This run uses the ASAP7 PDK with modified .lib files. The gates' delay, capacitance and power values were changed, so the results differ from those of the original ASAP7. The other PDK files (.lef, .gds, wire RC) are unchanged.

$ cat config.mk
export PLATFORM = asap7
export DESIGN_NAME = id_ex_stage_flat
export DESIGN_NICKNAME = d
export VERILOG_FILES = /design/src/rtl/id_ex_stage_if.sv /design/src/rtl/id_ex_stage.sv /design/src/flat_wrapper.sv
export SDC_FILE = /design/constraint.sdc
export NUM_CORES = 1
export LEC_CHECK = 0
export ABC_AREA = 1
export ABC_CLOCK_PERIOD_IN_PS = 170
export BC_NLDM_LIB_FILES = /design/modified/asap7sc7p5t_AO_RVT_FF_nldm_211120.lib /design/modified/asap7sc7p5t_INVBUF_RVT_FF_nldm_220122.lib /design/modified/asap7sc7p5t_OA_RVT_FF_nldm_211120.lib /design/modified/asap7sc7p5t_SIMPLE_RVT_FF_nldm_211120.lib /design/modified/asap7sc7p5t_SEQ_RVT_FF_nldm_220123.lib
export BUFFER_PORTS_ARGS = -buffer_cell BUFx2_ASAP7_75t_R
export CAP_MARGIN = 20
export CELL_PAD_IN_SITES_DETAIL_PLACEMENT = 1
export CELL_PAD_IN_SITES_GLOBAL_PLACEMENT = 1
export CORE_MARGIN = 2
export CORE_UTILIZATION = 39
export CORNER = BC
export CTS_CLUSTER_SIZE = 12
export DETAILED_ROUTE_END_ITERATION = 16
export PLACE_DENSITY_LB_ADDON = 0.1
export SETUP_SLACK_MARGIN = 30.0
export SYNTH_ARGS = -nofsm -noshare
export SYNTH_HDL_FRONTEND = slang
export SYNTH_SLANG_ARGS = --single-unit
export TNS_END_PERCENT = 1
$ cat constraint.sdc
# times in ps, capacitances in fF
create_clock -name clk -period 170 [get_ports clk]
set_input_delay 34 -clock clk [delete_from_list [all_inputs] [get_ports clk]]
set_output_delay 34 -clock clk [all_outputs]
set_load 5 [all_outputs]
$ cat src/rtl/id_ex_stage_if.sv
// rtl/id_ex_stage_if.sv - decode/writeback/EX signal bundle for the ID/EX stage
//
// Ports (master = decode/pipeline environment, slave = id_ex_stage):
//   decode in  : id_valid, id_pc, id_imm, id_rs1/rs2_addr, id_rs1/rs2_data,
//                id_alu_op, id_src1_pc, id_src2_imm, id_rd_addr,
//                id_rd_wen, id_mem_ren, id_mem_wen
//   bypass in  : exm_rd_addr, exm_rd_wen, exm_res, wb_rd_addr, wb_rd_wen, wb_data
//   control in : flush, ex_stall
//   outputs    : id_stall, ex_valid, alu_op, alu_src1, alu_src2, ex_store_data,
//                ex_pc, ex_rd_addr, ex_rd_wen, ex_mem_ren, ex_mem_wen
interface id_ex_stage_if #(
  parameter int CPU_WIDTH      = 32,
  parameter int ALU_OP_WIDTH   = 4,
  parameter int REG_ADDR_WIDTH = 5
);
  logic                      id_valid;
  logic [CPU_WIDTH-1:0]      id_pc;
  logic [CPU_WIDTH-1:0]      id_imm;
  logic [REG_ADDR_WIDTH-1:0] id_rs1_addr;
  logic [REG_ADDR_WIDTH-1:0] id_rs2_addr;
  logic [CPU_WIDTH-1:0]      id_rs1_data;
  logic [CPU_WIDTH-1:0]      id_rs2_data;
  logic [ALU_OP_WIDTH-1:0]   id_alu_op;
  logic                      id_src1_pc;
  logic                      id_src2_imm;
  logic [REG_ADDR_WIDTH-1:0] id_rd_addr;
  logic                      id_rd_wen;
  logic                      id_mem_ren;
  logic                      id_mem_wen;
  logic [REG_ADDR_WIDTH-1:0] exm_rd_addr;
  logic                      exm_rd_wen;
  logic [CPU_WIDTH-1:0]      exm_res;
  logic [REG_ADDR_WIDTH-1:0] wb_rd_addr;
  logic                      wb_rd_wen;
  logic [CPU_WIDTH-1:0]      wb_data;
  logic                      flush;
  logic                      ex_stall;
  logic                      id_stall;
  logic                      ex_valid;
  logic [ALU_OP_WIDTH-1:0]   alu_op;
  logic [CPU_WIDTH-1:0]      alu_src1;
  logic [CPU_WIDTH-1:0]      alu_src2;
  logic [CPU_WIDTH-1:0]      ex_store_data;
  logic [CPU_WIDTH-1:0]      ex_pc;
  logic [REG_ADDR_WIDTH-1:0] ex_rd_addr;
  logic                      ex_rd_wen;
  logic                      ex_mem_ren;
  logic                      ex_mem_wen;

  modport master (
    output id_valid, id_pc, id_imm, id_rs1_addr, id_rs2_addr, id_rs1_data, id_rs2_data,
           id_alu_op, id_src1_pc, id_src2_imm, id_rd_addr, id_rd_wen, id_mem_ren, id_mem_wen,
           exm_rd_addr, exm_rd_wen, exm_res, wb_rd_addr, wb_rd_wen, wb_data, flush, ex_stall,
    input  id_stall, ex_valid, alu_op, alu_src1, alu_src2, ex_store_data, ex_pc,
           ex_rd_addr, ex_rd_wen, ex_mem_ren, ex_mem_wen
  );

  modport slave (
    input  id_valid, id_pc, id_imm, id_rs1_addr, id_rs2_addr, id_rs1_data, id_rs2_data,
           id_alu_op, id_src1_pc, id_src2_imm, id_rd_addr, id_rd_wen, id_mem_ren, id_mem_wen,
           exm_rd_addr, exm_rd_wen, exm_res, wb_rd_addr, wb_rd_wen, wb_data, flush, ex_stall,
    output id_stall, ex_valid, alu_op, alu_src1, alu_src2, ex_store_data, ex_pc,
           ex_rd_addr, ex_rd_wen, ex_mem_ren, ex_mem_wen
  );
endinterface

$ cat src/rtl/id_ex_stage.sv
// rtl/id_ex_stage.sv - ID/EX pipeline register with operand forwarding and load-use stall
//
// Ports:
//   clk   : stage clock
//   rst_n : asynchronous active-low reset, clears every stage field
//   bus   : id_ex_stage_if.slave - decode inputs, MEM/WB bypass inputs,
//           flush/ex_stall controls, resolved ALU operands and EX control out
module id_ex_stage #(
  parameter int CPU_WIDTH      = 32,
  parameter int ALU_OP_WIDTH   = 4,
  parameter int REG_ADDR_WIDTH = 5
) (
  input  logic          clk,
  input  logic          rst_n,
  id_ex_stage_if.slave  bus
);

  logic                      valid_q;
  logic [CPU_WIDTH-1:0]      pc_q;
  logic [CPU_WIDTH-1:0]      imm_q;
  logic [REG_ADDR_WIDTH-1:0] rs1_addr_q;
  logic [REG_ADDR_WIDTH-1:0] rs2_addr_q;
  logic [CPU_WIDTH-1:0]      rs1_data_q;
  logic [CPU_WIDTH-1:0]      rs2_data_q;
  logic [ALU_OP_WIDTH-1:0]   alu_op_q;
  logic                      src1_pc_q;
  logic                      src2_imm_q;
  logic [REG_ADDR_WIDTH-1:0] rd_addr_q;
  logic                      rd_wen_q;
  logic                      mem_ren_q;
  logic                      mem_wen_q;

  logic                      load_use;
  logic [CPU_WIDTH-1:0]      fwd_rs1;
  logic [CPU_WIDTH-1:0]      fwd_rs2;

  // Conservative: a matching rs index stalls even if the operand is replaced by PC/imm.
  assign load_use = bus.id_valid & valid_q & mem_ren_q & rd_wen_q &
                    (rd_addr_q != '0) &
                    ((rd_addr_q == bus.id_rs1_addr) | (rd_addr_q == bus.id_rs2_addr));

  assign bus.id_stall = load_use | bus.ex_stall;

  always_ff @(posedge clk or negedge rst_n) begin
    if (!rst_n) begin
      valid_q    <= 1'b0;
      pc_q       <= '0;
      imm_q      <= '0;
      rs1_addr_q <= '0;
      rs2_addr_q <= '0;
      rs1_data_q <= '0;
      rs2_data_q <= '0;
      alu_op_q   <= '0;
      src1_pc_q  <= 1'b0;
      src2_imm_q <= 1'b0;
      rd_addr_q  <= '0;
      rd_wen_q   <= 1'b0;
      mem_ren_q  <= 1'b0;
      mem_wen_q  <= 1'b0;
    end else if (bus.flush) begin
      // A killed instruction must not leave side effects even while EX is stalled.
      valid_q   <= 1'b0;
      rd_wen_q  <= 1'b0;
      mem_ren_q <= 1'b0;
      mem_wen_q <= 1'b0;
    end else if (bus.ex_stall) begin
      // Hold every field.
    end else if (load_use) begin
      valid_q <= 1'b0;
    end else begin
      valid_q    <= bus.id_valid;
      pc_q       <= bus.id_pc;
      imm_q      <= bus.id_imm;
      rs1_addr_q <= bus.id_rs1_addr;
      rs2_addr_q <= bus.id_rs2_addr;
      rs1_data_q <= bus.id_rs1_data;
      rs2_data_q <= bus.id_rs2_data;
      alu_op_q   <= bus.id_alu_op;
      src1_pc_q  <= bus.id_src1_pc;
      src2_imm_q <= bus.id_src2_imm;
      rd_addr_q  <= bus.id_rd_addr;
      rd_wen_q   <= bus.id_rd_wen;
      mem_ren_q  <= bus.id_mem_ren;
      mem_wen_q  <= bus.id_mem_wen;
    end
  end

  // MEM is younger than WB, so it wins; x0 always reads as zero.
  always_comb begin
    fwd_rs1 = rs1_data_q;
    if (rs1_addr_q == '0) begin
      fwd_rs1 = '0;
    end else if (bus.exm_rd_wen && (bus.exm_rd_addr == rs1_addr_q)) begin
      fwd_rs1 = bus.exm_res;
    end else if (bus.wb_rd_wen && (bus.wb_rd_addr == rs1_addr_q)) begin
      fwd_rs1 = bus.wb_data;
    end
  end

  always_comb begin
    fwd_rs2 = rs2_data_q;
    if (rs2_addr_q == '0) begin
      fwd_rs2 = '0;
    end else if (bus.exm_rd_wen && (bus.exm_rd_addr == rs2_addr_q)) begin
      fwd_rs2 = bus.exm_res;
    end else if (bus.wb_rd_wen && (bus.wb_rd_addr == rs2_addr_q)) begin
      fwd_rs2 = bus.wb_data;
    end
  end

  assign bus.ex_valid      = valid_q;
  assign bus.alu_op        = alu_op_q;
  assign bus.alu_src1      = src1_pc_q  ? pc_q  : fwd_rs1;
  assign bus.alu_src2      = src2_imm_q ? imm_q : fwd_rs2;
  assign bus.ex_store_data = fwd_rs2;
  assign bus.ex_pc         = pc_q;
  assign bus.ex_rd_addr    = rd_addr_q;
  assign bus.ex_rd_wen     = rd_wen_q  & valid_q;
  assign bus.ex_mem_ren    = mem_ren_q & valid_q;
  assign bus.ex_mem_wen    = mem_wen_q & valid_q;

endmodule

$ cat src/flat_wrapper.sv
// flat-port wrapper written by rule: the top's interface ports become plain ports
module id_ex_stage_flat 
#(
  parameter int CPU_WIDTH      = 32,
  parameter int ALU_OP_WIDTH   = 4,
  parameter int REG_ADDR_WIDTH = 5
)
  (clk, rst_n, bus_id_valid, bus_id_pc, bus_id_imm, bus_id_rs1_addr, bus_id_rs2_addr, bus_id_rs1_data, bus_id_rs2_data, bus_id_alu_op, bus_id_src1_pc, bus_id_src2_imm, bus_id_rd_addr, bus_id_rd_wen, bus_id_mem_ren, bus_id_mem_wen, bus_exm_rd_addr, bus_exm_rd_wen, bus_exm_res, bus_wb_rd_addr, bus_wb_rd_wen, bus_wb_data, bus_flush, bus_ex_stall, bus_id_stall, bus_ex_valid, bus_alu_op, bus_alu_src1, bus_alu_src2, bus_ex_store_data, bus_ex_pc, bus_ex_rd_addr, bus_ex_rd_wen, bus_ex_mem_ren, bus_ex_mem_wen);
  id_ex_stage_if #(.CPU_WIDTH(CPU_WIDTH), .ALU_OP_WIDTH(ALU_OP_WIDTH), .REG_ADDR_WIDTH(REG_ADDR_WIDTH)) bus_i ();
  input  logic clk;
  input  logic rst_n;
  input wire logic [$bits(bus_i.id_valid)-1:0] bus_id_valid;
  input wire logic [$bits(bus_i.id_pc)-1:0] bus_id_pc;
  input wire logic [$bits(bus_i.id_imm)-1:0] bus_id_imm;
  input wire logic [$bits(bus_i.id_rs1_addr)-1:0] bus_id_rs1_addr;
  input wire logic [$bits(bus_i.id_rs2_addr)-1:0] bus_id_rs2_addr;
  input wire logic [$bits(bus_i.id_rs1_data)-1:0] bus_id_rs1_data;
  input wire logic [$bits(bus_i.id_rs2_data)-1:0] bus_id_rs2_data;
  input wire logic [$bits(bus_i.id_alu_op)-1:0] bus_id_alu_op;
  input wire logic [$bits(bus_i.id_src1_pc)-1:0] bus_id_src1_pc;
  input wire logic [$bits(bus_i.id_src2_imm)-1:0] bus_id_src2_imm;
  input wire logic [$bits(bus_i.id_rd_addr)-1:0] bus_id_rd_addr;
  input wire logic [$bits(bus_i.id_rd_wen)-1:0] bus_id_rd_wen;
  input wire logic [$bits(bus_i.id_mem_ren)-1:0] bus_id_mem_ren;
  input wire logic [$bits(bus_i.id_mem_wen)-1:0] bus_id_mem_wen;
  input wire logic [$bits(bus_i.exm_rd_addr)-1:0] bus_exm_rd_addr;
  input wire logic [$bits(bus_i.exm_rd_wen)-1:0] bus_exm_rd_wen;
  input wire logic [$bits(bus_i.exm_res)-1:0] bus_exm_res;
  input wire logic [$bits(bus_i.wb_rd_addr)-1:0] bus_wb_rd_addr;
  input wire logic [$bits(bus_i.wb_rd_wen)-1:0] bus_wb_rd_wen;
  input wire logic [$bits(bus_i.wb_data)-1:0] bus_wb_data;
  input wire logic [$bits(bus_i.flush)-1:0] bus_flush;
  input wire logic [$bits(bus_i.ex_stall)-1:0] bus_ex_stall;
  output wire logic [$bits(bus_i.id_stall)-1:0] bus_id_stall;
  output wire logic [$bits(bus_i.ex_valid)-1:0] bus_ex_valid;
  output wire logic [$bits(bus_i.alu_op)-1:0] bus_alu_op;
  output wire logic [$bits(bus_i.alu_src1)-1:0] bus_alu_src1;
  output wire logic [$bits(bus_i.alu_src2)-1:0] bus_alu_src2;
  output wire logic [$bits(bus_i.ex_store_data)-1:0] bus_ex_store_data;
  output wire logic [$bits(bus_i.ex_pc)-1:0] bus_ex_pc;
  output wire logic [$bits(bus_i.ex_rd_addr)-1:0] bus_ex_rd_addr;
  output wire logic [$bits(bus_i.ex_rd_wen)-1:0] bus_ex_rd_wen;
  output wire logic [$bits(bus_i.ex_mem_ren)-1:0] bus_ex_mem_ren;
  output wire logic [$bits(bus_i.ex_mem_wen)-1:0] bus_ex_mem_wen;
  assign bus_i.id_valid = bus_id_valid;
  assign bus_i.id_pc = bus_id_pc;
  assign bus_i.id_imm = bus_id_imm;
  assign bus_i.id_rs1_addr = bus_id_rs1_addr;
  assign bus_i.id_rs2_addr = bus_id_rs2_addr;
  assign bus_i.id_rs1_data = bus_id_rs1_data;
  assign bus_i.id_rs2_data = bus_id_rs2_data;
  assign bus_i.id_alu_op = bus_id_alu_op;
  assign bus_i.id_src1_pc = bus_id_src1_pc;
  assign bus_i.id_src2_imm = bus_id_src2_imm;
  assign bus_i.id_rd_addr = bus_id_rd_addr;
  assign bus_i.id_rd_wen = bus_id_rd_wen;
  assign bus_i.id_mem_ren = bus_id_mem_ren;
  assign bus_i.id_mem_wen = bus_id_mem_wen;
  assign bus_i.exm_rd_addr = bus_exm_rd_addr;
  assign bus_i.exm_rd_wen = bus_exm_rd_wen;
  assign bus_i.exm_res = bus_exm_res;
  assign bus_i.wb_rd_addr = bus_wb_rd_addr;
  assign bus_i.wb_rd_wen = bus_wb_rd_wen;
  assign bus_i.wb_data = bus_wb_data;
  assign bus_i.flush = bus_flush;
  assign bus_i.ex_stall = bus_ex_stall;
  assign bus_id_stall = bus_i.id_stall;
  assign bus_ex_valid = bus_i.ex_valid;
  assign bus_alu_op = bus_i.alu_op;
  assign bus_alu_src1 = bus_i.alu_src1;
  assign bus_alu_src2 = bus_i.alu_src2;
  assign bus_ex_store_data = bus_i.ex_store_data;
  assign bus_ex_pc = bus_i.ex_pc;
  assign bus_ex_rd_addr = bus_i.ex_rd_addr;
  assign bus_ex_rd_wen = bus_i.ex_rd_wen;
  assign bus_ex_mem_ren = bus_i.ex_mem_ren;
  assign bus_ex_mem_wen = bus_i.ex_mem_wen;
  id_ex_stage #(.CPU_WIDTH(CPU_WIDTH), .ALU_OP_WIDTH(ALU_OP_WIDTH), .REG_ADDR_WIDTH(REG_ADDR_WIDTH)) u_core (.clk(clk), .rst_n(rst_n), .bus(bus_i));
endmodule
$ cat asap7_excerpts/config.mk
# Excerpt of asap7/config.mk
# The design's config.mk overrides what is set with ?=.
export DONT_USE_CELLS          = *x1p*_ASAP7* *xp*_ASAP7*
export DONT_USE_CELLS          += SDF* ICG*
export IO_PLACER_H             ?= M4
export IO_PLACER_V             ?= M5
export MIN_ROUTING_LAYER       ?= M2
export MIN_CLK_ROUTING_LAYER   ?= M4
export MAX_ROUTING_LAYER       ?= M7
$ cat asap7_excerpts/tech.lef
# Excerpt of asap7/lef/asap7_tech_1x_201209.lef
LAYER M2
  TYPE ROUTING ;
  DIRECTION HORIZONTAL ;
  WIDTH 0.018 ;
  PITCH 0.045 0.036 ;
END M2
LAYER M3
  TYPE ROUTING ;
  DIRECTION VERTICAL ;
  PITCH 0.036 ;
  WIDTH 0.018 ;
END M3
LAYER M4
  TYPE ROUTING ;
  DIRECTION HORIZONTAL ;
  PITCH 0.048 ;
  WIDTH 0.024 ;
END M4
LAYER M5
  TYPE ROUTING ;
  DIRECTION VERTICAL ;
  PITCH 0.048 ;
  WIDTH 0.024 ;
END M5
LAYER M6
  TYPE ROUTING ;
  DIRECTION HORIZONTAL ;
  PITCH 0.064 ;
  WIDTH 0.032 ;
END M6
LAYER M7
  TYPE ROUTING ;
  DIRECTION VERTICAL ;
  PITCH 0.064 ;
  WIDTH 0.032 ;
  TYPE ROUTING ;
  DIRECTION VERTICAL ;
END M7
# Excerpt of asap7/lef/asap7sc7p5t_28_R_1x_220121a.lef
SITE asap7sc7p5t
  CLASS CORE ;
  SIZE 0.054 BY 0.270 ;
END asap7sc7p5t
$ cat asap7_excerpts/setRC.tcl
# Excerpt of asap7/setRC.tcl
# Resistance in kohm and capacitance in fF, per um of wire. Final timing uses extracted values instead.
set_layer_rc -layer M2 -resistance 4.62311E-02 -capacitance 1.84542E-01
set_layer_rc -layer M3 -resistance 3.63251E-02 -capacitance 1.53955E-01
set_layer_rc -layer M4 -resistance 2.03083E-02 -capacitance 1.89434E-01
set_layer_rc -layer M5 -resistance 1.93005E-02 -capacitance 1.71593E-01
set_layer_rc -layer M6 -resistance 1.18619E-02 -capacitance 1.76146E-01
set_layer_rc -layer M7 -resistance 1.25311E-02 -capacitance 1.47030E-01
set_wire_rc -signal -resistance 3.23151E-02 -capacitance 1.73323E-01
set_wire_rc -clock -resistance 5.13971E-02 -capacitance 1.44549E-01
$ cat asap7_excerpts/modified/cells.lib
/* Modified .lib (not the original ASAP7 values) */
/* An excerpt, not the whole library; the values are the modified ones that the flow read. Cells:
   for some kinds of gate, the type with the most total area after synthesis of the first run. Some
   cells of the worst setup path after layout of the first run are included. Delay tables are given
   for some arcs of that path, cut to the rows and columns near its slews and loads. The other
   tables are samples, cut to their first index points. Units and nominal conditions, the same in
   each file, are given once. Everything else is left out. */
/* /design/modified/asap7sc7p5t_AO_RVT_FF_nldm_211120.lib (modified) */
library (asap7sc7p5t_AO_RVT_FF_nldm_211120) {
  delay_model : table_lookup;
  capacitive_load_unit (1,ff);
  leakage_power_unit : "1pW";
  time_unit : "1ps";
  voltage_unit : "1V";
  nom_voltage : 0.77;
  lu_table_template (delay_template_7x7_x1) {
    variable_1 : input_net_transition;
    variable_2 : total_output_net_capacitance;
  }
  cell (AOI211x1_ASAP7_75t_R) {
    area : 0.17496;
    pin (Y) {
      direction : output;
      function : "(!A1 * !B * !C) + (!A2 * !B * !C)";
      timing () {
        related_pin : "A1";
        timing_sense : negative_unate;
        timing_type : combinational;
        cell_fall (delay_template_7x7_x1) {
          index_1 ("10, 20, 40");
          index_2 ("1.44, 2.88, 5.76");
          values ( \
            "14.2344, 19.787, 30.6609", \
            "16.0685, 21.6012, 32.5557", \
            "19.1261, 25.2359, 36.3857" \
          );
        }
      }
    }
    pin (A1) {
      direction : input;
      capacitance : 0.787562;
    }
    pin (A2) {
      direction : input;
      capacitance : 0.85742;
    }
    pin (B) {
      direction : input;
      capacitance : 0.838563;
    }
    pin (C) {
      direction : input;
      capacitance : 0.911325;
    }
  }
  cell (AOI21x1_ASAP7_75t_R) {
    area : 0.11664;
    leakage_power () {
      value : 66.2499;
    }
    pin (Y) {
      direction : output;
      function : "(!A1 * !B) + (!A2 * !B)";
    }
    pin (A1) {
      direction : input;
      capacitance : 1.06622;
    }
    pin (A2) {
      direction : input;
      capacitance : 0.937202;
    }
    pin (B) {
      direction : input;
      capacitance : 1.06779;
    }
  }
}
/* /design/modified/asap7sc7p5t_INVBUF_RVT_FF_nldm_220122.lib (modified) */
library (asap7sc7p5t_INVBUF_RVT_FF_nldm_211120) {
  lu_table_template (delay_template_7x7_x1) {
    variable_1 : input_net_transition;
    variable_2 : total_output_net_capacitance;
  }
  cell (BUFx2_ASAP7_75t_R) {
    area : 0.0729;
    leakage_power () {
      value : 52.1872;
    }
    pin (Y) {
      direction : output;
      function : "A";
      timing () {
        related_pin : "A";
        timing_sense : positive_unate;
        timing_type : combinational;
        cell_fall (delay_template_7x7_x1) {
          index_1 ("5, 10");
          index_2 ("5.76, 11.52");
          values ( \
            "24.2762, 32.9537", \
            "26.2891, 34.964" \
          );
        }
      }
    }
    pin (A) {
      direction : input;
      capacitance : 0.484715;
    }
  }
  cell (INVx1_ASAP7_75t_R) {
    area : 0.04374;
    leakage_power () {
      value : 14.3511;
    }
    pin (Y) {
      direction : output;
      function : "!A";
      timing () {
        related_pin : "A";
        timing_sense : negative_unate;
        timing_type : combinational;
        cell_rise (delay_template_7x7_x1) {
          index_1 ("5, 10, 20");
          index_2 ("0.72, 1.44, 2.88");
          values ( \
            "4.73622, 6.5371, 10.0635", \
            "6.08402, 8.07062, 11.5811", \
            "7.99143, 10.6302, 14.7884" \
          );
        }
      }
    }
    pin (A) {
      direction : input;
      capacitance : 0.512787;
    }
  }
}
/* /design/modified/asap7sc7p5t_OA_RVT_FF_nldm_211120.lib (modified) */
library (asap7sc7p5t_OA_RVT_FF_nldm_211120) {
  lu_table_template (delay_template_7x7_x1) {
    variable_1 : input_net_transition;
    variable_2 : total_output_net_capacitance;
  }
  cell (OAI21x1_ASAP7_75t_R) {
    area : 0.11664;
    leakage_power () {
      value : 71.4282;
    }
    pin (Y) {
      direction : output;
      function : "(!A1 * !A2) + (!B)";
      timing () {
        related_pin : "A1";
        timing_sense : negative_unate;
        timing_type : combinational;
        cell_rise (delay_template_7x7_x1) {
          index_1 ("5, 10, 20");
          index_2 ("0.72, 1.44, 2.88");
          values ( \
            "8.15779, 10.2078, 14.1743", \
            "9.76859, 11.7865, 15.7651", \
            "12.4568, 14.9527, 19.2145" \
          );
        }
      }
    }
    pin (A1) {
      direction : input;
      capacitance : 0.867447;
    }
    pin (A2) {
      direction : input;
      capacitance : 0.755244;
    }
    pin (B) {
      direction : input;
      capacitance : 0.965223;
    }
  }
}
/* /design/modified/asap7sc7p5t_SIMPLE_RVT_FF_nldm_211120.lib (modified) */
library (asap7sc7p5t_SIMPLE_RVT_FF_nldm_250407) {
  lu_table_template (delay_template_7x7) {
    variable_1 : input_net_transition;
    variable_2 : total_output_net_capacitance;
  }
  power_lut_template (power_template_7x7) {
    variable_1 : input_transition_time;
    variable_2 : total_output_net_capacitance;
  }
  cell (AND2x2_ASAP7_75t_R) {
    area : 0.08748;
    cell_leakage_power : 47.5225;
    leakage_power () {
      value : 47.5225;
    }
    pin (Y) {
      direction : output;
      function : "(A * B)";
      timing () {
        related_pin : "A";
        timing_sense : positive_unate;
        timing_type : combinational;
        cell_rise (delay_template_7x7) {
          index_1 ("5, 10");
          index_2 ("1.44, 2.88, 5.76");
          values ( \
            "15.686, 18.3719, 23.0051", \
            "16.733, 19.4163, 24.0434" \
          );
        }
      }
    }
    pin (A) {
      direction : input;
      capacitance : 0.492008;
    }
    pin (B) {
      direction : input;
      capacitance : 0.502;
    }
  }
  cell (NAND2x2_ASAP7_75t_R) {
    area : 0.1458;
    pin (Y) {
      direction : output;
      function : "(!A) + (!B)";
      timing () {
        related_pin : "B";
        timing_sense : negative_unate;
        timing_type : combinational;
        cell_fall (delay_template_7x7) {
          index_1 ("5, 10, 20, 40");
          index_2 ("1.44, 2.88");
          values ( \
            "3.6371, 4.71854", \
            "4.43575, 5.73142", \
            "5.36471, 7.07546", \
            "6.41562, 8.70135" \
          );
        }
      }
    }
    pin (A) {
      direction : input;
      capacitance : 1.63729;
    }
    pin (B) {
      direction : input;
      capacitance : 1.73297;
    }
  }
  cell (NAND3x1_ASAP7_75t_R) {
    area : 0.16038;
    cell_leakage_power : 86.2388;
    leakage_power () {
      value : 86.2388;
    }
    pin (Y) {
      direction : output;
      function : "(!A) + (!B) + (!C)";
      internal_power () {
        related_pin : "C";
        rise_power (power_template_7x7) {
          index_1 ("5, 10, 20");
          index_2 ("0.72, 1.44, 2.88");
          values ( \
            "1.08176, 1.08384, 1.08504", \
            "1.06457, 1.06651, 1.07124", \
            "1.05206, 1.05393, 1.0575" \
          );
        }
      }
    }
    pin (A) {
      direction : input;
      capacitance : 1.10813;
    }
    pin (B) {
      direction : input;
      capacitance : 1.07793;
    }
    pin (C) {
      direction : input;
      capacitance : 1.04006;
    }
  }
  cell (NOR2x1_ASAP7_75t_R) {
    area : 0.08748;
    cell_leakage_power : 36.2396;
    leakage_power () {
      value : 36.2396;
    }
    pin (Y) {
      direction : output;
      function : "(!A * !B)";
      timing () {
        related_pin : "A";
        timing_sense : negative_unate;
        timing_type : combinational;
        cell_rise (delay_template_7x7) {
          index_1 ("5, 10, 20");
          index_2 ("0.72, 1.44");
          values ( \
            "5.14832, 6.5817", \
            "6.07307, 7.5522", \
            "7.26445, 9.02797" \
          );
        }
      }
      internal_power () {
        related_pin : "B";
        rise_power (power_template_7x7) {
          index_1 ("5, 10, 20");
          index_2 ("0.72, 1.44");
          values ( \
            "0.390461, 0.399484", \
            "0.380428, 0.387911", \
            "0.378655, 0.382452" \
          );
        }
      }
    }
    pin (A) {
      direction : input;
      capacitance : 0.762608;
    }
    pin (B) {
      direction : input;
      capacitance : 0.772933;
    }
  }
  cell (OR4x1_ASAP7_75t_R) {
    area : 0.10206;
    cell_leakage_power : 38.2425;
    leakage_power () {
      value : 38.2425;
    }
    pin (Y) {
      direction : output;
      function : "(A) + (B) + (C) + (D)";
      timing () {
        related_pin : "A";
        timing_sense : positive_unate;
        timing_type : combinational;
        cell_rise (delay_template_7x7) {
          index_1 ("5, 10");
          index_2 ("0.72, 1.44, 2.88");
          values ( \
            "9.76703, 11.7837, 15.5657", \
            "11.1626, 13.1816, 16.9747" \
          );
        }
      }
    }
    pin (A) {
      direction : input;
      capacitance : 0.716054;
    }
    pin (B) {
      direction : input;
      capacitance : 0.668873;
    }
    pin (C) {
      direction : input;
      capacitance : 0.667444;
    }
    pin (D) {
      direction : input;
      capacitance : 0.687183;
    }
  }
  cell (TIEHIx1_ASAP7_75t_R) {
    area : 0.04374;
    cell_leakage_power : 0.389181;
    leakage_power () {
      value : 0.389181;
    }
    pin (H) {
      direction : output;
      function : "1";
    }
  }
  cell (XNOR2x2_ASAP7_75t_R) {
    area : 0.16038;
    cell_leakage_power : 86.4444;
    leakage_power () {
      value : 86.4444;
    }
    pin (Y) {
      direction : output;
      function : "(A * B) + (!A * !B)";
      timing () {
        related_pin : "A";
        timing_sense : non_unate;
        timing_type : combinational;
        cell_rise (delay_template_7x7) {
          index_1 ("5, 10");
          index_2 ("1.44, 2.88, 5.76");
          values ( \
            "17.0029, 18.8622, 22.2003", \
            "17.9504, 19.8141, 23.1488" \
          );
        }
      }
    }
    pin (A) {
      direction : input;
      capacitance : 0.790035;
    }
    pin (B) {
      direction : input;
      capacitance : 0.740468;
    }
  }
}
/* /design/modified/asap7sc7p5t_SEQ_RVT_FF_nldm_220123.lib (modified) */
library (asap7sc7p5t_SEQ_RVT_FF_nldm_220123) {
  lu_table_template (delay_template_7x7) {
    variable_1 : input_net_transition;
    variable_2 : total_output_net_capacitance;
  }
  power_lut_template (passive_power_template_7x1) {
    variable_1 : input_transition_time;
  }
  cell (DFFASRHQNx1_ASAP7_75t_R) {
    area : 0.37908;
    leakage_power () {
      value : 122.029;
    }
    pin (QN) {
      direction : output;
      function : "IQN";
      timing () {
        related_pin : "CLK";
        timing_sense : non_unate;
        timing_type : rising_edge;
        cell_rise (delay_template_7x7) {
          index_1 ("10, 20");
          index_2 ("1.44, 2.88, 5.76");
          values ( \
            "27.7207, 31.57, 37.9562", \
            "29.5081, 33.3571, 39.7453" \
          );
        }
      }
    }
    pin (CLK) {
      direction : input;
      capacitance : 0.493089;
      internal_power () {
        when : "(!D * !RESETN * !SETN * !QN)";
        rise_power (passive_power_template_7x1) {
          index_1 ("5, 10, 20");
          values ( \
            "0.18063, 0.178016, 0.175485" \
          );
        }
      }
    }
    pin (D) {
      direction : input;
      capacitance : 0.61096;
    }
    pin (RESETN) {
      direction : input;
      capacitance : 0.786851;
    }
    pin (SETN) {
      direction : input;
      capacitance : 1.14117;
    }
    ff (IQN,IQNN) {
      clear : "!SETN";
      clocked_on : "CLK";
      next_state : "!D";
      preset : "!RESETN";
    }
  }
}
# results with the modified .lib
### Word level (Yosys, flattened, before mapping)

Cells that the tools add are included.

* register bits after elaboration: 153
* input port bits: 233
* output and inout bits: 142
* logic and storage cells: 64

* equal/unequal tests: 8
* multiplexer cells: 20
* bitwise logic cells: 13
* reduce and logical (&&, ||, !) cells: 9

Operator list (number)
* two-way mux 32 bit: 8
* == test 5 bit: 6
* two-way mux 1 bit: 12
* logical NOT 5 bit: 2
* bitwise AND 1 bit: 8
* nonzero test 5 bit: 1
* logical AND 1 bit: 4
* inequality test 2 bit (second input constant): 2
* NOT 1 bit: 3
* AND reduction 3 bit: 1
* OR 1 bit: 2
* AND reduction 2 bit: 1

### Logic depth before layout (Yosys ltp)

Gate-level depths: netlist of the first run.

* depth in word-level cells: 8
* mapped depth: 14
* depth with buffers taken out: 11

### Least setup slack after synthesis of the first run

Ideal clock, no wire load.

* path kind: flip-flop to output port
* start point: register u_core.rs1_addr_q[0]
* end point: output port bus_alu_src1[10]
* data arrival time: 150.9 ps
* required time: 136.0 ps
* path slack: -14.9 ps
* cell stages (with the launch flop): 9
* buffers on the path: 1
* cells stage by stage: DFFASRHQNx1 XOR2x2 NAND3x1 NOR2x1 INVx1 BUFx2 NAND3x1 NAND2x1 NAND2x1

* cells in the longest elaborated chain, start to end: 6
* elaborated cells on any way between the ends: 9
* those cells by class: eq/ne (2); mux (4); reduce/logical (3)

Ends and longest elaborated chain
* start, declared: line id_ex_stage.sv:21 `logic [REG_ADDR_WIDTH-1:0] rs1_addr_q;`
* start signal, assigned: line id_ex_stage.sv:74 `rs1_addr_q <= bus.id_rs1_addr;`
* == test 5 bit: line id_ex_stage.sv:95 `end else if (bus.wb_rd_wen && (bus.wb_rd_addr == rs1_addr_q)) begin`
* logical AND 1 bit: line id_ex_stage.sv:95
* two-way mux 32 bit: line id_ex_stage.sv:95
* two-way mux 32 bit: line id_ex_stage.sv:93 `end else if (bus.exm_rd_wen && (bus.exm_rd_addr == rs1_addr_q)) begin`
* two-way mux 32 bit (*): line id_ex_stage.sv:91 `if (rs1_addr_q == '0) begin`
* two-way mux 32 bit (*): line id_ex_stage.sv:113 `assign bus.alu_src1 = src1_pc_q ? pc_q : fwd_rs1;`
* end, declared: line flat_wrapper.sv:37 `output wire logic [$bits(bus_i.alu_src1)-1:0] bus_alu_src1;`

Mark *: on every way between the ends. The rest lies on a longest branch, timed or not.

### Final worst setup path of the first run

* start point: register u_core.rs1_addr_q[3]
* end point: output port bus_alu_src1[25]

The elaborated chain is that of the path after synthesis.

### The excerpt's cells in the synthesized netlist of the first run

Cells by type
* DFFASRHQNx1: number 153, area 57.999 sq um
* NAND3x1: number 323, area 51.803 sq um
* NOR2x1: number 158, area 13.822 sq um
* INVx1: number 167, area 7.305 sq um
* BUFx2: number 78, area 5.686 sq um
* AND2x2: number 32, area 2.799 sq um
* XNOR2x2: number 11, area 1.764 sq um
* AOI21x1: number 3, area 0.350 sq um
* AOI211x1: number 1, area 0.175 sq um
* OAI21x1: number 1, area 0.117 sq um
* OR4x1: number 1, area 0.102 sq um
* TIEHIx1: number 1, area 0.044 sq um
* types not in the excerpt (11): number 594, area 53.625 sq um
* total: number 1523, area 195.591 sq um

### Cell delays on the worst setup path of the routed design of the first run

With extracted wires. A load is pins plus wire; the timer also models wire resistance, so a delay can differ from the table's value at that load.

* path kind: flip-flop to output port
* launch clock arrival: 72.7 ps

Arcs
* DFFASRHQNx1: pins CLK->QN, edges rise->rise, wire delay to the input 0.0 ps, input slew 12.4 ps, fanout 4, load 4.11 fF, cell delay 34.5 ps
* AOI211x1: pins A1->Y, edges rise->fall, wire delay to the input 0.4 ps, input slew 23.7 ps, fanout 3, load 4.78 fF, cell delay 29.0 ps
* BUFx6f: pins A->Y, edges fall->fall, wire delay to the input 1.1 ps, input slew 50.5 ps, fanout 17, load 21.92 fF, cell delay 33.0 ps
* NAND3x1: pins C->Y, edges fall->rise, wire delay to the input 12.7 ps, input slew 51.3 ps, fanout 1, load 1.24 fF, cell delay 18.0 ps
* NAND3x1: pins B->Y, edges rise->fall, wire delay to the input 0.1 ps, input slew 18.2 ps, fanout 1, load 1.00 fF, cell delay 6.3 ps
* NAND2x1: pins B->Y, edges fall->rise, wire delay to the input 0.1 ps, input slew 7.7 ps, fanout 1, load 1.78 fF, cell delay 7.0 ps
* NAND2x2: pins B->Y, edges rise->fall, wire delay to the input 0.1 ps, input slew 11.1 ps, fanout 1, load 0.62 fF, cell delay 3.8 ps
* BUFx2: pins A->Y, edges fall->fall, wire delay to the input 0.0 ps, input slew 4.2 ps, fanout 1, load 5.94 fF, cell delay 23.6 ps

* data arrival time: 243.8 ps
* required time: 136.0 ps
* path slack: -107.8 ps

# results with the modified .lib
==> results of run 1 <==
## worst register-to-register path: cells and delay by family, from the launching register on
family,cells,stage delay [ps]
buffers and inverters,3,53
flip-flops,1,41
AND/OR/NAND/NOR,9,83
## final cells by class
class | instances | share of cell area, %
clock buffer | 18 | 1.89
tie | 153 | 2.34
multi-input combinational | 1102 | 44.4
clock inverter | 14 | 0.495
timing repair buffer | 805 | 26.1
tap | 164 | 1.67
sequential | 153 | 20.3
inverter | 168 | 2.82
## power groups by stage
stage / combinational, mW / clock (mW) / sequential (mW)
after detailed placement: 2.18 / 0 / 0.771
after floorplan: 1.65 / 0 / 0.751
final: 2.52 / 1.20 / 0.768
after global routing: 2.64 / 1.26 / 0.776
after global placement: 2.17 / 0 / 0.768
after CTS: 2.44 / 1.22 / 0.766
## routing by layer
layer	vias to the layer above	track usage (%)	part of all wire, %
M1	6245	-	-
M2	9444	23.3	35
M3	920	24.3	50
M4	276	4.31	8.7
M5	4	4.73	5.9
M6	0	0	0
M7	-	0	0
## state kept, by name (all words and copies together), names as in the netlist
name / count
u_core.mem_wen_q: 1
u_core.src1_pc_q: 1
u_core.imm_q: 32
u_core.src2_imm_q: 1
u_core.rs2_data_q: 32
u_core.bus.ex_pc: 32
u_core.rs2_addr_q: 5
u_core.rd_wen_q: 1
u_core.bus.ex_valid: 1
u_core.rs1_addr_q: 5
u_core.mem_ren_q: 1
u_core.bus.ex_rd_addr: 5
u_core.bus.alu_op: 4
u_core.rs1_data_q: 32
## how the worst max path moves through the flow
stage / startpoint / slack, ps / endpoint / cells past startpoint
3_5_place_dp: bus_exm_rd_addr[0] / -51 / bus_alu_src1[21] / 11
3_3_place_gp: bus_exm_rd_addr[0] / -50 / bus_ex_store_data[21] / 9
2_1_floorplan: u_core.bus.ex_rd_addr[0] / 2 / u_core.imm_q[25] / 13
4_1_cts: u_core.rs2_addr_q[0] / -118 / bus_ex_store_data[12] / 8
5_1_grt: u_core.rs1_addr_q[0] / -121 / bus_alu_src1[24] / 9
6_report: u_core.rs1_addr_q[3] / -108 / bus_alu_src1[25] / 7
## timing repair
item                       CTS  global route
pin swaps                   31            23
cloned                       0             6
setup buffers                3             0
hold buffers               303             0
setup endpoints to repair  295           295
resized for setup          310           113
hold endpoints to repair   176             0
## stage by stage
| stage | total power [mW] | area [um2] |
|---|---|---|
| floorplan | 2.40 | 210 |
| global placement | 2.94 | 245 |
| detailed placement | 2.95 | 245 |
| CTS | 4.43 | 282 |
| global route | 4.68 | 286 |
| finish | 4.49 | 286 |
## cells by family after synthesis
| family | count (synthesis) | share of synthesized area, % |
|---|---|---|
| xor gates and xnor gates | 23 | 1.89 |
| AOI/OAI and AO/OA | 5 | 0.328 |
| other | 1 | 0.0224 |
| buffers and inverters | 268 | 7.95 |
| DFF | 153 | 29.7 |
| and+or+nand+nor | 1073 | 60.2 |
## layout by cell type, fill, tap and decap left out, types with 32 or more instances in the layout
master	Yosys	layout
BUFx6f	3	186
NOR2x1	158	150
NAND2x1	554	517
INVx1	167	124
NAND2x2	0	38
INVx2	0	41
DFFASRHQNx1	153	153
AND2x4	0	32
BUFx2	78	542
BUFx3	11	60
NAND3x1	323	322
TIEHIx1	1	153
==> metrics.md, run 1 <==
| Metric | Value |
|---|---|
| Synth cell types | `23` |
| Worst reg-to-reg path cell count | `12` |
| Max-slew violations | `0` |
| Placed cells | `2233` |
| Final min period | `278 ps` |
| Flop2flop setup slack | `-18 ps` |
| Setup TNS | `-11470 ps` |
| Vias/cell | `6.55` |
| Max-cap violations | `0` |
| Netlist Area Pre-Place | `196 um2` |
| Reg clk slew, reported paths | `14 ps` |
| Post-route insts no fill | `2577` |
| Final Wtd Congestion | `0.576` |
| Most frequent cell after synthesis | `NAND2x1` |
| Critical Path Fanout Max | `17` |
| Sequential share of power | `17.1%` |
| Status | `complete, but fails checks` |
| R2r endpoint | `u_core.bus.ex_pc[8]` |
| Period utilization | `163%` |
| Layout fillers | `3712` |
| Synth async-reset ratio | `100%` |
| Final ANT Viol Nets | `0` |
| Hold Path Sink | `u_core.bus.ex_rd_addr[2]` |
| Share of layout cells above drive strength 1 | `40.8%` |
| Largest net degree at the start of global routing | `40` |
| Synth top area share | `29.7%` |
| CTS root buffer | `BUFx8` |
| CTS max path bufs | `2` |
| Starting DRT DRC Count | `between 200 and 250` |
| Vias in the first global route | `approximately 17000` |
| Crit end category | `output port` |
| Full die area | `about 700 um2` |
| Residual DRC | `0` |
| Hold Vio Cnt, Final | `0` |
| Register Area | `58.0 um2` |
| Clock Power Share | `a little over a quarter` |
| # clock sinks | `approximately 150` |
| Clock Skew | `6.59 ps` |
| Mapped Avg Cell Area | `0.128 um2` |
| Slew headroom | `68.9%` |
| RSZ-0062 raised after global routing | `yes` |
| Site Rows | `82` |
| Peak Freq | `approximately 3.6 GHz` |
| Number of placed I/O pins | `375` |
| Leak Pwr | `roughly 120 nW` |
| Endpoints failing setup | `around 250` |
| CP arrival | `244 ps` |
| Num CTS Buffers | `17` |
| H-tree Lvls | `4` |
| Die Width | `26.4 um` |
| CTS tree | `built` |
| DR WL M3 | `3.45 mm` |
| CP Launch Type | `flip-flop` |
| First-pass GRT wire length | `9.95 mm` |
| Crit-path most repeated cell | `NAND3x1` |
| Vias | `16889` |
| WL M4 | `598 um` |
| Synth top cells by count | `554 x NAND2x1, 323 x NAND3x1, 167 x INVx1, 158 x NOR2x1, 153 x DFFASRHQNx1` |
| Hold Crit Class | `input pin to flip-flop` |
| Die span in y | `26.4 um` |
| Slew @ Worst Pin | `99.7 ps` |
| YS warnings | `1` |
| Post-synthesis sequential area ratio | `approximately 30%` |
| Fin util | `roughly 58%` |
| Net Sw Frac | `51.5%` |
| Worst stage delay on the critical path | `35 ps` |
| Crit-path cells | `AOI211x1 -> BUFx6f -> NAND3x1 -> NAND3x1 -> NAND2x1 -> NAND2x2 -> BUFx2` |
| Area added between synthesis and finish | `46.2%` |
| Core footprint | `roughly 490 um2` |
| Place WS | `-50.6 ps` |
| Switching power | `2.31 mW` |
| Final setup margin | `-108 ps` |
| WHS | `between 6 and 7 ps` |
| Routed length on M2 | `2.45 mm` |
| Multi-input gate area | `127 um2` |
| GR Overflow Total | `0` |
| Failing checks | `negative setup slack` |
| WS Path Type | `flip-flop to output port` |
| Reg-to-Reg Start | `u_core.bus.ex_rd_addr[0]` |
| Detailed-route wire length per cell | `2.68 um` |
| Critical Path Slowest Stage Cell | `DFFASRHQNx1` |
| CP required | `136 ps` |
| Dominant cell type by area after synthesis | `DFFASRHQNx1` |
| DP HPWL | `roughly 4.9 mm` |
| Final nets | `around 2600` |
| Hold depth | `5` |
| Initial Util | `39.6%` |
| Flops & latches, synth | `153` |
| I/O Buffers | `374` |
| Worst skew pair latency | `approximately 75 ps` |
| Aggregate global-route resource usage | `11.6%` |
| Area contributors post-synth | `DFFASRHQNx1 30%, NAND3x1 26%, NAND2x1 25%` |
| DRT Pass-1 Iters | `6` |
| WL final | `between 6 and 7 mm` |
| Combinational Power Share | `56.2%` |
| Pint | `2.18 mW` |
| PD cells | `about 16000 nW/um2` |
| Largest vdd supply drop | `~6800 uV` |
| HP Start | `bus_id_rd_addr[2]` |
| Gate Count Post-Synth | `1523` |
| CP delay by family, top | `buffers and inverters` |
| Synth Flop Type | `DFFASRHQNx1` |
| Ant diodes | `0` |
| Critical path buffers and inverters | `2` |
Note: power is estimated with default switching activity, not from simulation.
==> run 2, diff against run 1 <==
--- a/config.mk
+++ b/config.mk
@@ -17,2 +17,3 @@
 export CORNER = BC
+export CTS_CLUSTER_DIAMETER = 40
 export CTS_CLUSTER_SIZE = 12
@@ -20,3 +21,3 @@
 export PLACE_DENSITY_LB_ADDON = 0.1
-export SETUP_SLACK_MARGIN = 30.0
+export SETUP_SLACK_MARGIN = 10.0
 export SYNTH_ARGS = -nofsm -noshare
--- a/constraint.sdc
+++ b/constraint.sdc
@@ -4,2 +4,2 @@
 set_output_delay 34 -clock clk [all_outputs]
-set_load 5 [all_outputs]
+set_load 10 [all_outputs]
# results with the modified .lib
==> run 2 against run 1 <==
  * The flow still finishes with violations (negative setup slack)
  * Combinational power rose by 32%
  * Setup slack got worse by 6.7 ps
  * Register-to-register slack got worse by 3 ps
  * Clock power is essentially flat
  * Global-route usage up 0.76 points
  * Count of clock-buffer cells in the layout down 1
  * Final area increased by 5.7%
  * Sequential cell count unchanged
  * Clock skew shrank 1.4 ps
  * Critical path type unchanged
==> metrics.md, run 2 (synthesis results as in run 1) <==
| Metric | Value |
|---|---|
| Endpoints failing setup | `250 (-1.6%)` |
| PD cells | `17500 nW/um2 (+11%)` |
| Die Width | `26.4 um (unchanged)` |
| Place WS | `-64.7 ps (-14.1 ps)` |
| Num CTS Buffers | `17 (unchanged)` |
| Hold Vio Cnt, Final | `0 (unchanged)` |
| GR Overflow Total | `0 (unchanged)` |
| DR WL M3 | `3.60 mm (+4.3%)` |
| Vias | `17078 (+1.1%)` |
| Ant diodes | `0 (unchanged)` |
| Site Rows | `82 (unchanged)` |
| Slew @ Worst Pin | `115 ps (+14.9 ps)` |
| Die span in y | `26.4 um (unchanged)` |
| WL M4 | `679 um (+14%)` |
| H-tree Lvls | `4 (unchanged)` |
| Layout fillers | `3565 (-4.0%)` |
| Most frequent cells in the layout | `534 x BUFx2, 487 x NAND2x1, 320 x NAND3x1` |
| Critical Path Fanout Max | `8 (-9)` |
| Largest vdd supply drop | `8090 uV (+19%)` |
| Crit-path cells | `XNOR2x2 -> NOR3x2 -> NAND2x2 -> BUFx6f -> NOR2x1 -> NOR2x1 -> AND2x4 -> BUFx12f` |
| CP delay by family, top | `simple AND/OR/NAND/NOR gates` |
| Placed cell area | `247 um2 (+0.78%)` |
| Post-route insts no fill | `2578 (+0.039%)` |
| Share of layout cells above drive strength 1 | `42.3% (+1.5 points)` |
| Reg clk slew, reported paths | `13 ps (about the same)` |
| CTS root buffer | `BUFx8` |
| CP Launch Type | `flip-flop` |
| Worst stage delay on the critical path | `35 ps (about the same)` |
| I/O Buffers | `374 (unchanged)` |
| Leak Pwr | `134 nW (+8.8%)` |
| Aggregate global-route resource usage | `12.4% (+0.76 points)` |
| Critical Path Slowest Stage Cell | `DFFASRHQNx1` |
| Worst skew pair latency | `74 ps (about the same)` |
| CP arrival | `251 ps (+7 ps)` |
| Failing checks | `negative setup slack` |
| CTS max path bufs | `2 (unchanged)` |
| Placed cells | `2233 (unchanged)` |
| Final min period | `285 ps (+6.72 ps)` |
| Final nets | `2634 (+0.038%)` |
| Residual DRC | `0 (unchanged)` |
| Flop2flop setup slack | `-22 ps (-3 ps)` |
| Largest net degree at the start of global routing | `33 (-18%)` |
| WL final | `7.24 mm (+4.9%)` |
| First-pass GRT wire length | `10.5 mm (+5.9%)` |
| Hold Crit Class | `input pin to asynchronous set/reset pin` |
| Leading cell type in the layout, fill and taps excluded | `BUFx2` |
| Number of placed I/O pins | `375 (unchanged)` |
| DRT Pass-1 Iters | `7 (+1)` |
| Routed length on M2 | `2.62 mm (+7.0%)` |
| Slew headroom | `64.2% (-4.6 points)` |
| CP required | `136 ps (about the same)` |
| Setup TNS | `-11916 ps (-446 ps)` |
| Max-cap violations | `0 (unchanged)` |
| Core footprint | `494 um2 (unchanged)` |
| Area added between synthesis and finish | `54.5%` |
| Max-slew violations | `0 (unchanged)` |
| # clock sinks | `153 (unchanged)` |
| Clock Skew | `5.24 ps (-1.35 ps)` |
| Final setup margin | `-115 ps (-6.72 ps)` |
| Status | `complete, but fails checks` |
| Final Wtd Congestion | `0.593 (+2.9%)` |
| Final ANT Viol Nets | `0 (unchanged)` |
| WS Path Type | `flip-flop to output port` |
| Detailed-route wire length per cell | `2.81 um (+4.9%)` |
| DP HPWL | `5.11 mm (+3.9%)` |
| Initial Util | `39.6% (unchanged)` |
| Critical path buffers and inverters | `2 (unchanged)` |
| Vias in the first global route | `16583 (-0.80%)` |
| Design area | `302 um2 (+5.7%)` |
| RSZ-0062 raised after global routing | `yes` |
| Vias/cell | `6.62 (+1.1%)` |
| Period utilization | `167% (+4.0 points)` |
| Peak Freq | `3.51 GHz (-2.4%)` |
| Full die area | `697 um2 (unchanged)` |
| Starting DRT DRC Count | `320 (+43%)` |
| Crit end category | `output port` |
| CTS tree | `built` |
| Crit-path most repeated cell | `NOR2x1` |
-- run 2: cell types whose count changed in the layout (fill, tap and decap cells not counted), moves of 8 or more --
cell	previous run	this run
NAND2x2	38	69
BUFx12f	5	113
BUFx6f	186	103
NAND2x1	517	487
BUFx3	60	50
BUFx2	542	534
-- run 2: where the power goes --
| group | switching (mW) | total [mW] | internal, mW |
|---|---|---|---|
| sequential | 0.0781 | 0.768 | 0.690 |
| clock | 0.638 | 1.19 | 0.553 |
| combinational | 2.14 | 3.32 | 1.19 |
| total | 2.85 | 5.28 | 2.43 |
-- run 2: layout make-up --
| type | count | area (um2) | share of cell area (%) |
|---|---|---|---|
| inverter | 168 | 8.19 | 2.71 |
| tap | 164 | 4.78 | 1.58 |
| multi-input combinational | 1103 | 129 | 42.8 |
| sequential | 153 | 58.0 | 19.2 |
| timing repair buffer | 805 | 88.5 | 29.3 |
| clock inverter | 15 | 1.46 | 0.482 |
| clock buffer | 17 | 5.31 | 1.76 |
| tie | 153 | 6.69 | 2.21 |
-- run 2: metal layers --
| layer | part of all wire [%] | track usage (%) |
|---|---|---|
| M7 | 0 | 0 |
| M6 | 0 | 0 |
| M5 | 4.8 | 3.89 |
| M4 | 9.4 | 4.96 |
| M3 | 50 | 25.4 |
| M2 | 36 | 26.0 |
-- run 2: worst reg2reg max path, delay by kind of cell, from the launching register on --
kind	cells	stage delay [ps]
DFF	1	40
and+or+nand+nor	9	92
buffers and inverters	3	48
-- run 2: final timing paths --
| kind | start | end | cells past startpoint |
|---|---|---|---|
| worst max-delay path | u_core.rs2_addr_q[3] | bus_ex_store_data[23] | 8 |
| worst min-delay path | rst_n | u_core.rs1_data_q[19] | 2 |
| worst max register to register | u_core.bus.ex_rd_addr[2] | u_core.rs1_addr_q[2] | 12 |
| worst min register to register | u_core.imm_q[12] | u_core.imm_q[12] | 3 |
| max in group asynchronous | rst_n | u_core.rs1_addr_q[4] | 3 |
| min in group clk | bus_id_rs2_data[28] | u_core.rs2_data_q[28] | 5 |
-- run 2: repair_timing --
action,CTS,global route
hold buffers,303,0
pin swaps,49,23
resized for setup,547,79
setup buffers,1,1
cloned,7,1
setup endpoints to repair,295,295
hold endpoints to repair,173,0
-- run 2: metrics by stage --
stage / power, mW / hold WS [ps] / util [%]
CTS: 5.18 / 0.320 / 60.2
detailed placement: 3.42 / 32.4 / 49.9
floorplan: 2.86 / 22.8 / -
finish: 5.28 / 6.27 / 61.2
global placement: 3.41 / 31.9 / 49.9
global route: 5.48 / 2.47 / 61.2
